<file path="config.mk">
export PLATFORM = ihp-sg13g2
export DESIGN_NAME = rcu_pll_seq
export DESIGN_NICKNAME = d
export VERILOG_FILES = /design/src/rtl/rcu_pll_seq.sv
export SDC_FILE = /design/constraint.sdc
export NUM_CORES = 1
export LEC_CHECK = 0
export ABC_CLOCK_PERIOD_IN_PS = 2900
export BUFFER_PORTS_ARGS = -buffer_cell sg13g2_buf_2
export CAP_MARGIN = 20
export CORE_UTILIZATION = 60
export CTS_CLUSTER_SIZE = 4
export DETAILED_ROUTE_END_ITERATION = 8
export PLACE_DENSITY = 0.89
export SETUP_SLACK_MARGIN = 0.5
export SLEW_MARGIN = 10
export SYNTH_ARGS = -nofsm -noshare
export SYNTH_HDL_FRONTEND = slang
export SYNTH_SLANG_ARGS = --single-unit
export TNS_END_PERCENT = 100
</file>
<file path="constraint.sdc">
create_clock -name clk_i -period 2.9 [get_ports clk_i]
set_input_delay 0.435 -clock clk_i [delete_from_list [all_inputs] [get_ports clk_i]]
set_output_delay 0.435 -clock clk_i [all_outputs]
set_load 0.05 [all_outputs]
</file>
<file path="src/rtl/rcu_pll_seq.sv">
// rcu_pll_seq: glitch-safe PLL reconfiguration sequencer (bypass, power down, reprogram, relock, switch back).
module rcu_pll_seq #(
  parameter int CFG_WIDTH    = 3,
  parameter int SETTLE_CYC   = 16,
  parameter int LOCK_STABLE  = 4,
  parameter int LOCK_TIMEOUT = 1024
) (
  input  logic                 clk_i,
  input  logic                 rst_i,
  input  logic                 req_valid_i,
  input  logic [CFG_WIDTH-1:0] req_cfg_i,
  output logic                 req_ready_o,
  input  logic                 pll_lock_i,
  output logic                 pll_en_o,
  output logic [CFG_WIDTH-1:0] core_cfg_o,
  output logic                 bypass_o,
  output logic                 busy_o,
  output logic                 done_o,
  output logic                 err_o
);
  localparam int DW = $clog2(SETTLE_CYC + 1);
  localparam int SW = $clog2(LOCK_STABLE + 1);
  localparam int TW = $clog2(LOCK_TIMEOUT + 1);
  typedef enum logic [2:0] {IDLE, BYP, PDN, CFG, PUP, SWB, DONE} state_e;
  state_e               state_q;
  logic [DW-1:0]        dcnt_q;
  logic [SW-1:0]        scnt_q;
  logic [TW-1:0]        tcnt_q;
  logic [CFG_WIDTH-1:0] cfg_q;
  logic                 running_q;
  logic                 dwell_end;
  logic                 lock_ok;
  logic                 timeout;
  assign dwell_end = dcnt_q == DW'(SETTLE_CYC - 1);
  assign lock_ok   = pll_lock_i && scnt_q == SW'(LOCK_STABLE - 1);
  assign timeout   = tcnt_q == TW'(LOCK_TIMEOUT - 1);
  always_ff @(posedge clk_i) begin
    if (rst_i) begin
      state_q     <= IDLE;
      pll_en_o    <= 1'b0;
      core_cfg_o  <= '0;
      bypass_o    <= 1'b1;
      req_ready_o <= 1'b1;
      busy_o      <= 1'b0;
      done_o      <= 1'b0;
      err_o       <= 1'b0;
      running_q   <= 1'b0;
      dcnt_q      <= '0;
      scnt_q      <= '0;
      tcnt_q      <= '0;
      cfg_q       <= '0;
    end else begin
      done_o <= 1'b0;
      case (state_q)
        IDLE: begin
          if (req_valid_i) begin
            req_ready_o <= 1'b0;
            busy_o      <= 1'b1;
            // already running locked at the requested code: nothing to reprogram
            if (running_q && pll_lock_i && req_cfg_i == core_cfg_o) begin
              state_q <= DONE;
              done_o  <= 1'b1;
            end else begin
              state_q   <= BYP;
              cfg_q     <= req_cfg_i;
              err_o     <= 1'b0;
              bypass_o  <= 1'b1;
              running_q <= 1'b0;
              dcnt_q    <= '0;
            end
          end else if (running_q && !pll_lock_i) begin
            bypass_o  <= 1'b1;
            err_o     <= 1'b1;
            running_q <= 1'b0;
          end
        end
        BYP: begin
          dcnt_q <= dwell_end ? '0 : dcnt_q + 1'b1;
          if (dwell_end) begin
            state_q  <= PDN;
            pll_en_o <= 1'b0;
          end
        end
        PDN: begin
          dcnt_q <= dwell_end ? '0 : dcnt_q + 1'b1;
          if (dwell_end) begin
            state_q    <= CFG;
            core_cfg_o <= cfg_q;
          end
        end
        CFG: begin
          state_q  <= PUP;
          pll_en_o <= 1'b1;
          tcnt_q   <= '0;
          scnt_q   <= '0;
        end
        PUP: begin
          // a stable lock beats a timeout landing on the same cycle
          if (lock_ok) begin
            state_q  <= SWB;
            bypass_o <= 1'b0;
            dcnt_q   <= '0;
          end else if (timeout) begin
            state_q   <= DONE;
            done_o    <= 1'b1;
            pll_en_o  <= 1'b0;
            err_o     <= 1'b1;
            running_q <= 1'b0;
          end else begin
            tcnt_q <= tcnt_q + 1'b1;
            scnt_q <= pll_lock_i ? scnt_q + 1'b1 : '0;
          end
        end
        SWB: begin
          dcnt_q <= dcnt_q + 1'b1;
          if (!pll_lock_i) begin
            state_q   <= DONE;
            done_o    <= 1'b1;
            bypass_o  <= 1'b1;
            err_o     <= 1'b1;
            running_q <= 1'b0;
          end else if (dwell_end) begin
            state_q   <= DONE;
            done_o    <= 1'b1;
            running_q <= 1'b1;
          end
        end
        DONE: begin
          state_q     <= IDLE;
          req_ready_o <= 1'b1;
          busy_o      <= 1'b0;
        end
        default: state_q <= IDLE;
      endcase
    end
  end
endmodule
</file>
==> flow_metrics.py, run 1 <==
metrics = {
    "final_layout": {
        "fin_area_um2": 4260,
        "seq_area_um2": 1710,
        "fillers": 296,
        "fin_nets": 315,
        "multi_input_area_um2": 1820,
        "layout-drive-gt1-share": 0.0965,
        "syn_to_final_growth_pct": 12.8,
        "diodes": 0,
    },
    "synthesis": {
        "synth_top_cell_area_share": 0.454,
        "netlist_instances": 250,
        "synth_compound_area_frac": 0.179,
        "yosysMostFrequentCell": "dfrbpq_1",
        "synth_mux_area_frac": 0.00962,
        "synthSimpleGateAreaFrac": 0.282,
        "ys_seq_area_frac": 0.454,
        "ys_ff_latch": 35,
        "synth-main-ff-cell": "dfrbpq_1",
        "synth_comb_area_leader": "simple AND/OR/NAND/NOR gates",
        "synth.avg_cell_area_um2": 15.1,
        "yosys.cell_types.count": 34,
        "netlist_area_um2": 3770,
        "synth_xor_area_frac": 0.0115,
        "netlist.top_cell.by_area": "dfrbpq_1",
        "yosys_warnings": 1,
        "synth.area.top_cells": "dfrbpq_1, a21oi_1, a221oi_1, nand2_1, nand2b_1",
        "yosys-top-cells-count": "dfrbpq_1, a21oi_1, nand2_1, inv_1, nand2b_1",
    },
    "placement": {
        "place_congestion": 0.480,
        "hpwl_um": 5040,
        "placedInstanceArea_um2": 4100,
        "numPortBuffers": 15,
    },
    "setup_path": {
        "cp_max_fo": 7,
        "critPathRequiredTime_ns": 2.97,
        "critical_path.cell_chain": "nand3_1 -> nor4_2 -> or3_1 -> buf_1 -> nand2_2 -> a221oi_1",
        "critPathSlowestCell": "nand3_1",
        "cp.arrival_ns": 1.58,
        "regToRegSetupSlack_ns": 1.39,
        "critPathCaptureType": "register",
        "critPathBufInv": 1,
        "max_stage_delay_ns": 0.25,
        "cp-start-kind": "register",
        "critPathKind": "reg2reg",
        "crit_family": "simple AND/OR/NAND/NOR gates",
    },
    "route": {
        "routed_wl_um": 6520,
        "vias": 1887,
        "drt_iter0_drc": 124,
        "firstDrtPassIters": 4,
        "drc_errors": 0,
        "wl_per_cell_um": 20.9,
        "avgViaCountPerCell": 6.07,
        "drtAntennaViolNets": 0,
    },
    "floorplanning": {
        "core_area_um2": 5950,
        "dieArea_um2": 13100,
        "num_rows": 20,
        "taps": 0,
        "io_pins": 16,
        "die_h_um": 114,
        "die_w_um": 114,
        "start_util": 0.634,
    },
    "sta": {
        "fin_skew_ns": 0.00534,
        "tns_ns": 0,
        "final-hold-violation-count": 0,
        "setup_violations": 0,
        "maxSlewViolCount": 0,
        "rsz0062_at_grt": "false",
        "drv_fanout": 0,
        "min_period_over_period": 0.519,
        "timing.slew.headroom": 0.825,
        "finalCriticalPeriod_ns": 1.51,
        "tightest_slew_ns": 0.440,
        "fmaxAchievable_mhz": 664,
    },
    "grt": {
        "first_global_vias": 1870,
        "grt_start_max_net_pins": 9,
        "grt_first_pass_wirelength_um": 10900,
        "antenna_found_initial": 0,
        "grt_usage": 0.0761,
        "gr-total-overflow": 0,
    },
    "clock_network": {
        "htreeDepth": 3,
        "cts_root_buf": "buf_4",
        "cts_tree": "done",
        "clock-sinks": 35,
        "cts_resized": 0,
        "cts_buffers": 9,
        "clk_pin_slew_ns": 0.04,
        "ctsHoldBuffers": 0,
        "cts_setup_buffers": 0,
        "worstSkewPairLatency_ns": 0.22,
        "clk_path_buf_depth": 2,
    },
    "power": {
        "pwr-share-clk": 0.181,
        "vdd_drop_max_mv": 2.84,
        "p_int_w": 0.000940,
        "switching_power_w": 0.000337,
        "pwr-share-comb": 0.240,
        "seqPwrFrac": 0.579,
        "p_per_area_nw_per_um2": 300,
        "leakagePower_nw": 119,
        "switching_share": 0.264,
    },
    "flow_run": {
        "drv_cap": 0,
    },
    "worst_hold_path": {
        "hold_path_class": "reg2reg",
    },
    "status": {
        "status": "completed",
    },
}
## power groups by stage
stage / Combinational (W) / Sequential [W] / Clock [W]
floorplan: 0.000225 / 0.000759 / 0
global placement: 0.000288 / 0.000745 / 0
detailed placement: 0.000296 / 0.000747 / 0
CTS: 0.000299 / 0.000739 / 0.000240
global route: 0.000334 / 0.000745 / 0.000261
finish: 0.000306 / 0.000739 / 0.000231
## final timing paths
path | start | to | cells after the start
worst min register to register | tcnt_q[10] | tcnt_q[10] | 2
worst max register to register | tcnt_q[0] | state_q[1] | 6
worst max-delay path | tcnt_q[0] | state_q[1] | 6
worst min-delay path | tcnt_q[10] | tcnt_q[10] | 2
## logic make-up after synthesis
group | count (synthesis)
AOI/OAI and AO/OA | 65
and+or+nand+nor | 114
buffers and inverters | 30
other | 1
muxes | 2
DFF | 35
xor gates and xnor gates | 3
## state kept, by name (all words and copies together) (netlist names)
register	count
core_cfg_o	3
cfg_q	3
running_q	1
dcnt_q	5
req_ready_o	1
err_o	1
bypass_o	1
state_q	3
scnt_q	3
busy_o	1
pll_en_o	1
done_o	1
tcnt_q	11
## final cells by class
class,count,area share
clock buffer,9,0.0307
inverter,16,0.0205
tie,35,0.0597
clock inverter,5,0.00639
multi-input combinational,184,0.428
sequential,35,0.403
timing repair buffer,27,0.0524
## cell usage in the layout (no fill, tap or decap)
master	n
a21o_1	1
a21oi_1	33
a221oi_1	14
a22oi_1	3
and2_1	7
and3_1	1
and4_1	3
buf_1	12
buf_2	15
buf_4	9
dfrbpq_1	35
inv_1	21
mux2_1	2
nand2_1	22
nand2_2	2
nand2b_1	15
nand2b_2	1
nand3_1	12
nand3b_1	6
nand4_1	1
nor2_1	14
nor2_2	1
nor2b_1	8
nor3_1	11
nor3_2	1
nor4_1	2
nor4_2	1
o21ai_1	14
or2_1	2
or3_1	2
or4_1	2
tiehi	35
xnor2_1	3
## metal layers
metal	global-route usage	share of wire	wire length (um)	vias up
Metal1	-	-	-	992
Metal2	0.191	0.50	3240	835
Metal4	0	0.044	287	2
Metal3	0.122	0.46	2970	58
Metal5	0	0.0028	18	-
## worst register-to-register path, stage delays in order, from the launching register on
cell,delay [ns]
dfrbpq_1,0.24
nand3_1,0.25
nor4_2,0.24
or3_1,0.20
buf_1,0.16
nand2_2,0.10
a221oi_1,0.18
## stage by stage
| stage | cells | util | hold slack (ns) | setup WS, ns | power [W] |
|---|---|---|---|---|---|
| 2_1_floorplan | 284 | - | 0.252 | 1.61 | 0.000985 |
| 3_3_place_gp | 297 | 0.689 | 0.265 | 1.37 | 0.00103 |
| 3_5_place_dp | 297 | 0.689 | 0.267 | 1.28 | 0.00104 |
| 4_1_cts | 311 | 0.715 | 0.279 | 1.39 | 0.00128 |
| 5_1_grt | 311 | 0.715 | 0.291 | 1.25 | 0.00134 |
| 6_report | 311 | 0.715 | 0.278 | 1.39 | 0.00128 |
Power figures use the tool's default switching activity.
==> run 2, diff against run 1 <==
ABC_CLOCK_PERIOD_IN_PS = 1300   (was 2900)
CORE_UTILIZATION = 54   (was 60)
PLACE_DENSITY = 0.84   (was 0.89)
clock period = 1.3 ns   (was 2.9 ns; I/O delays follow)
==> flow_metrics.py, run 2 (same netlist as run 1, synthesis figures left out) <==
metrics = {
    "status": {
        "status": "complete, but fails checks",
        "violations": "negative setup slack",
    },
    "final_layout": {
        "top_register": "tcnt_q",
        "final_cell_mix": "buf_1, tiehi, a21oi_1, buf_2, inv_1",
        "diodes": 0,
        "largest_register_ffs": 11,
        "fin_nets": 397,
        "syn_to_final_growth_pct": 42.4,
        "layout-drive-gt1-share": 0.284,
        "largestRegisters": "tcnt_q (11), dcnt_q (5)",
        "final_common_cell": "buf_1",
    },
    "sta": {
        "finalCriticalPeriod_ns": 1.40,
        "fin_skew_ns": 0.0111,
        "setup_violations": 13,
        "final-hold-violation-count": 0,
        "timing.slew.headroom": 0.892,
        "maxSlewViolCount": 0,
        "setup_slack_ns": -0.104,
        "fmaxAchievable_mhz": 712,
        "min_period_over_period": 1.08,
        "tightest_slew_ns": 0.271,
        "drv_fanout": 0,
        "rsz0062_at_grt": "true",
        "tns_ns": -0.509,
    },
    "setup_path": {
        "cp.arrival_ns": 1.47,
        "critPathKind": "reg2reg",
        "critPathRequiredTime_ns": 1.37,
        "cp_max_fo": 3,
        "critPathCaptureType": "register",
        "cp-start-kind": "register",
    },
    "clock_network": {
        "clk_path_buf_depth": 2,
        "clk_pin_slew_ns": 0.05,
        "clock-sinks": 35,
        "cts_tree": "done",
        "cts_root_buf": "buf_4",
        "cts_buffers": 9,
        "worstSkewPairLatency_ns": 0.24,
        "htreeDepth": 3,
        "ctsHoldBuffers": 0,
    },
    "floorplanning": {
        "num_rows": 21,
        "io_pins": 16,
        "die_w_um": 119,
        "core_area_um2": 6590,
        "taps": 0,
        "start_util": 0.573,
        "dieArea_um2": 14100,
        "die_h_um": 119,
    },
    "grt": {
        "grt_first_pass_wirelength_um": 12700,
        "first_global_vias": 2107,
        "gr-total-overflow": 0,
        "grt_start_max_net_pins": 9,
        "antenna_found_initial": 0,
        "grt_usage": 0.0820,
    },
    "route": {
        "drc_errors": 0,
        "routed_wl_um": 10700,
        "metal3_length_um": 4050,
        "drtAntennaViolNets": 0,
        "drt-metal2-wl_um": 4920,
        "wl_per_cell_um": 27.2,
        "wl_metal4_um": 1760,
        "vias": 2642,
        "drt_iter0_drc": 325,
        "avgViaCountPerCell": 6.69,
        "firstDrtPassIters": 4,
    },
    "placement": {
        "dp_slack_ns": 0.0448,
        "numPortBuffers": 15,
        "hpwl_um": 5280,
        "place_congestion": 0.475,
    },
    "flow_run": {
        "drv_cap": 0,
    },
    "power": {
        "p_per_area_nw_per_um2": 626,
        "vdd_drop_max_mv": 5.39,
        "leakagePower_nw": 121,
        "power.total_w": 0.00336,
    },
    "worst_hold_path": {
        "hold_path_class": "in2reg",
    },
}
-- run 2: changes by cell type in the layout (fill, tap and decap cells not counted), sizes merged --
cell	delta
buf	+84
-- run 2: layout make-up --
cell class / count / area (um^2)
clock buffer: 11 / 145
clock inverter: 5 / 27.2
fill: 231 / 1220
inverter: 16 / 87.1
multi-input combinational: 184 / 2010
sequential: 35 / 1750
tie: 35 / 254
timing repair buffer: 109 / 1100
-- run 2: stage by stage --
step / hold slack [ns] / cells / util / instance area (um^2)
2_1_floorplan: 0.252 / 284 / - / 4120
3_3_place_gp: 0.263 / 317 / 0.653 / 4300
3_5_place_dp: 0.279 / 317 / 0.653 / 4300
4_1_cts: 0.141 / 363 / 0.733 / 4830
5_1_grt: 0.131 / 395 / 0.815 / 5370
6_report: 0.144 / 395 / 0.815 / 5370
-- run 2: power by group --
group          switching [W]  internal [W]
Sequential         0.0000810       0.00160
Combinational       0.000633      0.000478
Clock               0.000284      0.000282
-- run 2: critical path, cell delays in order, from the launching register on --
cell and delay [ns]:
dfrbpq_1 0.23, nand3_1 0.20, or4_1 0.26, o21ai_1 0.21
nand3_1 0.14, a221oi_1 0.20
-- run 2: worst paths after layout --
check / cells past startpoint / slack [ns] / start / end
setup / recovery: 5 / -0.10 / tcnt_q[3] / running_q
hold / removal: 2 / 0.14 / rst_i / tcnt_q[5]
hold reg to reg: 2 / 0.30 / tcnt_q[10] / tcnt_q[10]
setup reg to reg: 5 / -0.10 / tcnt_q[3] / running_q
-- run 2: repair_timing --
action / 4_1_cts / 5_1_grt
hold endpoints to repair: 0 / 0
endpoints found under the setup margin: 36 / 43
pin swaps: 28 / 28
setup buffers: 30 / 32
resized for setup: 33 / 51
-- run 2: per-layer routing --
metal	global-route usage	share of wire
Metal2	0.221	0.46
Metal3	0.120	0.38
Metal4	0	0.16
Metal5	0	0.0016
==> run 3, diff against run 2 <==
==> constraint.sdc (replaced) <==
create_clock -name clk_i -period 1.3 [get_ports clk_i]
set_input_delay 0.195 -clock clk_i [delete_from_list [all_inputs] [get_ports clk_i]]
set_output_delay 0.195 -clock clk_i [all_outputs]
set_load 0.02 [all_outputs]
==> flow_metrics.py, run 3 (same netlist as run 1, synthesis figures left out) <==
metrics = {
    "status": {
        "status": "completed",
    },
    "setup_path": {
        "regToRegSetupSlack_ns": 0.02,
        "cp.arrival_ns": 1.33,
        "timing.critical_path.to": "state_q[1]",
        "critPathRequiredTime_ns": 1.35,
        "crit_start": "tcnt_q[5]",
        "cp-start-kind": "register",
        "rr_worst_depth": 6,
        "r2r-start": "tcnt_q[5]",
        "critPathCaptureType": "register",
        "critPathKind": "reg2reg",
        "rr_endpoint": "state_q[1]",
        "cp_max_fo": 4,
    },
    "floorplanning": {
        "core_area_um2": 6590,
        "io_pins": 16,
        "die_w_um": 119,
        "dieArea_um2": 14100,
        "num_rows": 21,
        "start_util": 0.573,
        "die_h_um": 119,
        "taps": 0,
    },
    "placement": {
        "numPortBuffers": 15,
        "dp.cells": 310,
        "dp_slack_ns": 0.00900,
        "hpwl_um": 5080,
        "place_congestion": 0.481,
    },
    "grt": {
        "grt_first_pass_wirelength_um": 13000,
        "metal2_usage": 0.220,
        "grtUsagemetal3": 0.116,
        "gr-total-overflow": 0,
        "first_global_vias": 2233,
        "busiest_layer": "Metal2",
        "grt_usage": 0.0823,
        "antenna_found_initial": 0,
        "grt_start_max_net_pins": 9,
        "grt_util_metal4": 0.00678,
    },
    "final_layout": {
        "top_register": "tcnt_q",
        "fin_cells": 400,
        "largest_register_ffs": 11,
        "diodes": 0,
        "final_common_cell": "buf_1",
        "multi_input_area_um2": 2020,
        "seq_area_um2": 1750,
        "fin_util": 0.816,
        "fin_nets": 402,
        "fillers": 208,
        "syn_to_final_growth_pct": 42.5,
        "layout-drive-gt1-share": 0.318,
        "final_cell_mix": "buf_1, buf_2, tiehi, a21oi_1, inv_1",
        "largestRegisters": "tcnt_q (11), dcnt_q (5)",
    },
    "route": {
        "routed_wl_um": 9920,
        "wl_per_cell_um": 24.8,
        "drtAntennaViolNets": 0,
        "drt_iter0_drc": 256,
        "firstDrtPassIters": 4,
        "avgViaCountPerCell": 6.44,
        "drc_errors": 0,
        "vias": 2576,
    },
    "power": {
        "power.total_w": 0.00334,
        "switching_share": 0.283,
        "pwr-share-clk": 0.165,
        "switching_power_w": 0.000946,
        "vdd_drop_max_mv": 10.6,
        "p_per_area_nw_per_um2": 622,
        "seqPwrFrac": 0.501,
        "leakagePower_nw": 125,
        "p_int_w": 0.00240,
        "pwr-share-comb": 0.334,
    },
    "sta": {
        "tightest_slew_ns": 0.216,
        "final-hold-violation-count": 0,
        "whs_ns": 0.162,
        "setup_slack_ns": 0.0180,
        "finalCriticalPeriod_ns": 1.28,
        "fin_skew_ns": 0.00656,
        "maxSlewViolCount": 0,
        "fmaxAchievable_mhz": 780,
        "timing.slew.headroom": 0.914,
        "drv_fanout": 0,
        "setup_violations": 0,
        "rsz0062_at_grt": "true",
        "min_period_over_period": 0.986,
    },
    "flow_run": {
        "drv_cap": 0,
    },
    "clock_network": {
        "clk_pin_slew_ns": 0.04,
        "ctsHoldBuffers": 0,
        "clock-sinks": 35,
        "cts_root_buf": "buf_4",
        "htreeDepth": 3,
        "clk_path_buf_depth": 2,
        "worstSkewPairLatency_ns": 0.23,
        "cts_buffers": 9,
        "cts_tree": "done",
    },
    "worst_hold_path": {
        "hold_path_class": "in2reg",
    },
}
-- run 3: cell types whose count changed in the layout (fill, tap and decap cells not counted), sizes merged --
cell  delta
buf      +5
-- run 3: metrics by stage --
stage | area, um^2 | TNS (ns)
final | 5380 | 0
after CTS | 4920 | 0
after detailed placement | 4230 | 0
after global routing | 5380 | -0.296
after global placement | 4230 | 0
after floorplan | 4050 | 0
-- run 3: how the worst min path moves through the flow --
stage                     slack, ns         start  depth (start not counted)          to
final                          0.16  req_cfg_i[1]                          3    cfg_q[1]
after global routing           0.15  req_cfg_i[1]                          3    cfg_q[1]
after CTS                      0.15  req_cfg_i[2]                          3    cfg_q[2]
after detailed placement       0.28    tcnt_q[10]                          2  tcnt_q[10]
after global placement         0.26    tcnt_q[10]                          2  tcnt_q[10]
after floorplan                0.25    tcnt_q[10]                          2  tcnt_q[10]
-- run 3: routing by layer --
layer   wire (um)  share of wire
Metal2       4790           0.48
Metal4       1240           0.12
Metal5         74         0.0075
Metal3       3830           0.39
-- run 3: timing repair --
item                                   4_1_cts  5_1_grt
pin swaps                                   24       34
gates resized for setup                     42       47
setup buffers                               48       26
setup endpoints to repair                   34       35
endpoints found under the hold margin        0        0
gates cloned                                 0        0
-- run 3: final cells by class --
type / count / area share
multi-input cells: 184 / 0.376
flip-flops and latches: 35 / 0.325
repair buffers: 114 / 0.203
tie cells: 35 / 0.0472
clock buffers: 11 / 0.0270
inverters: 16 / 0.0165
clock inverters: 5 / 0.00506
-- run 3: power groups by stage --
stage | clock [W] | sequential [W] | combinational, W
3_5_place_dp | 0 | 0.00169 | 0.000660
6_report | 0.000550 | 0.00168 | 0.00112
2_1_floorplan | 0 | 0.00167 | 0.000508
3_3_place_gp | 0 | 0.00168 | 0.000654
5_1_grt | 0.000608 | 0.00169 | 0.00119
4_1_cts | 0.000556 | 0.00167 | 0.000885
-- run 3: critical path: stages (launching register included) --
cell	delay (ns)
dfrbpq_2	0.20
nand3_1	0.14
buf_1	0.11
nor4_2	0.17
or3_2	0.19
nand2_2	0.07
a221oi_1	0.23
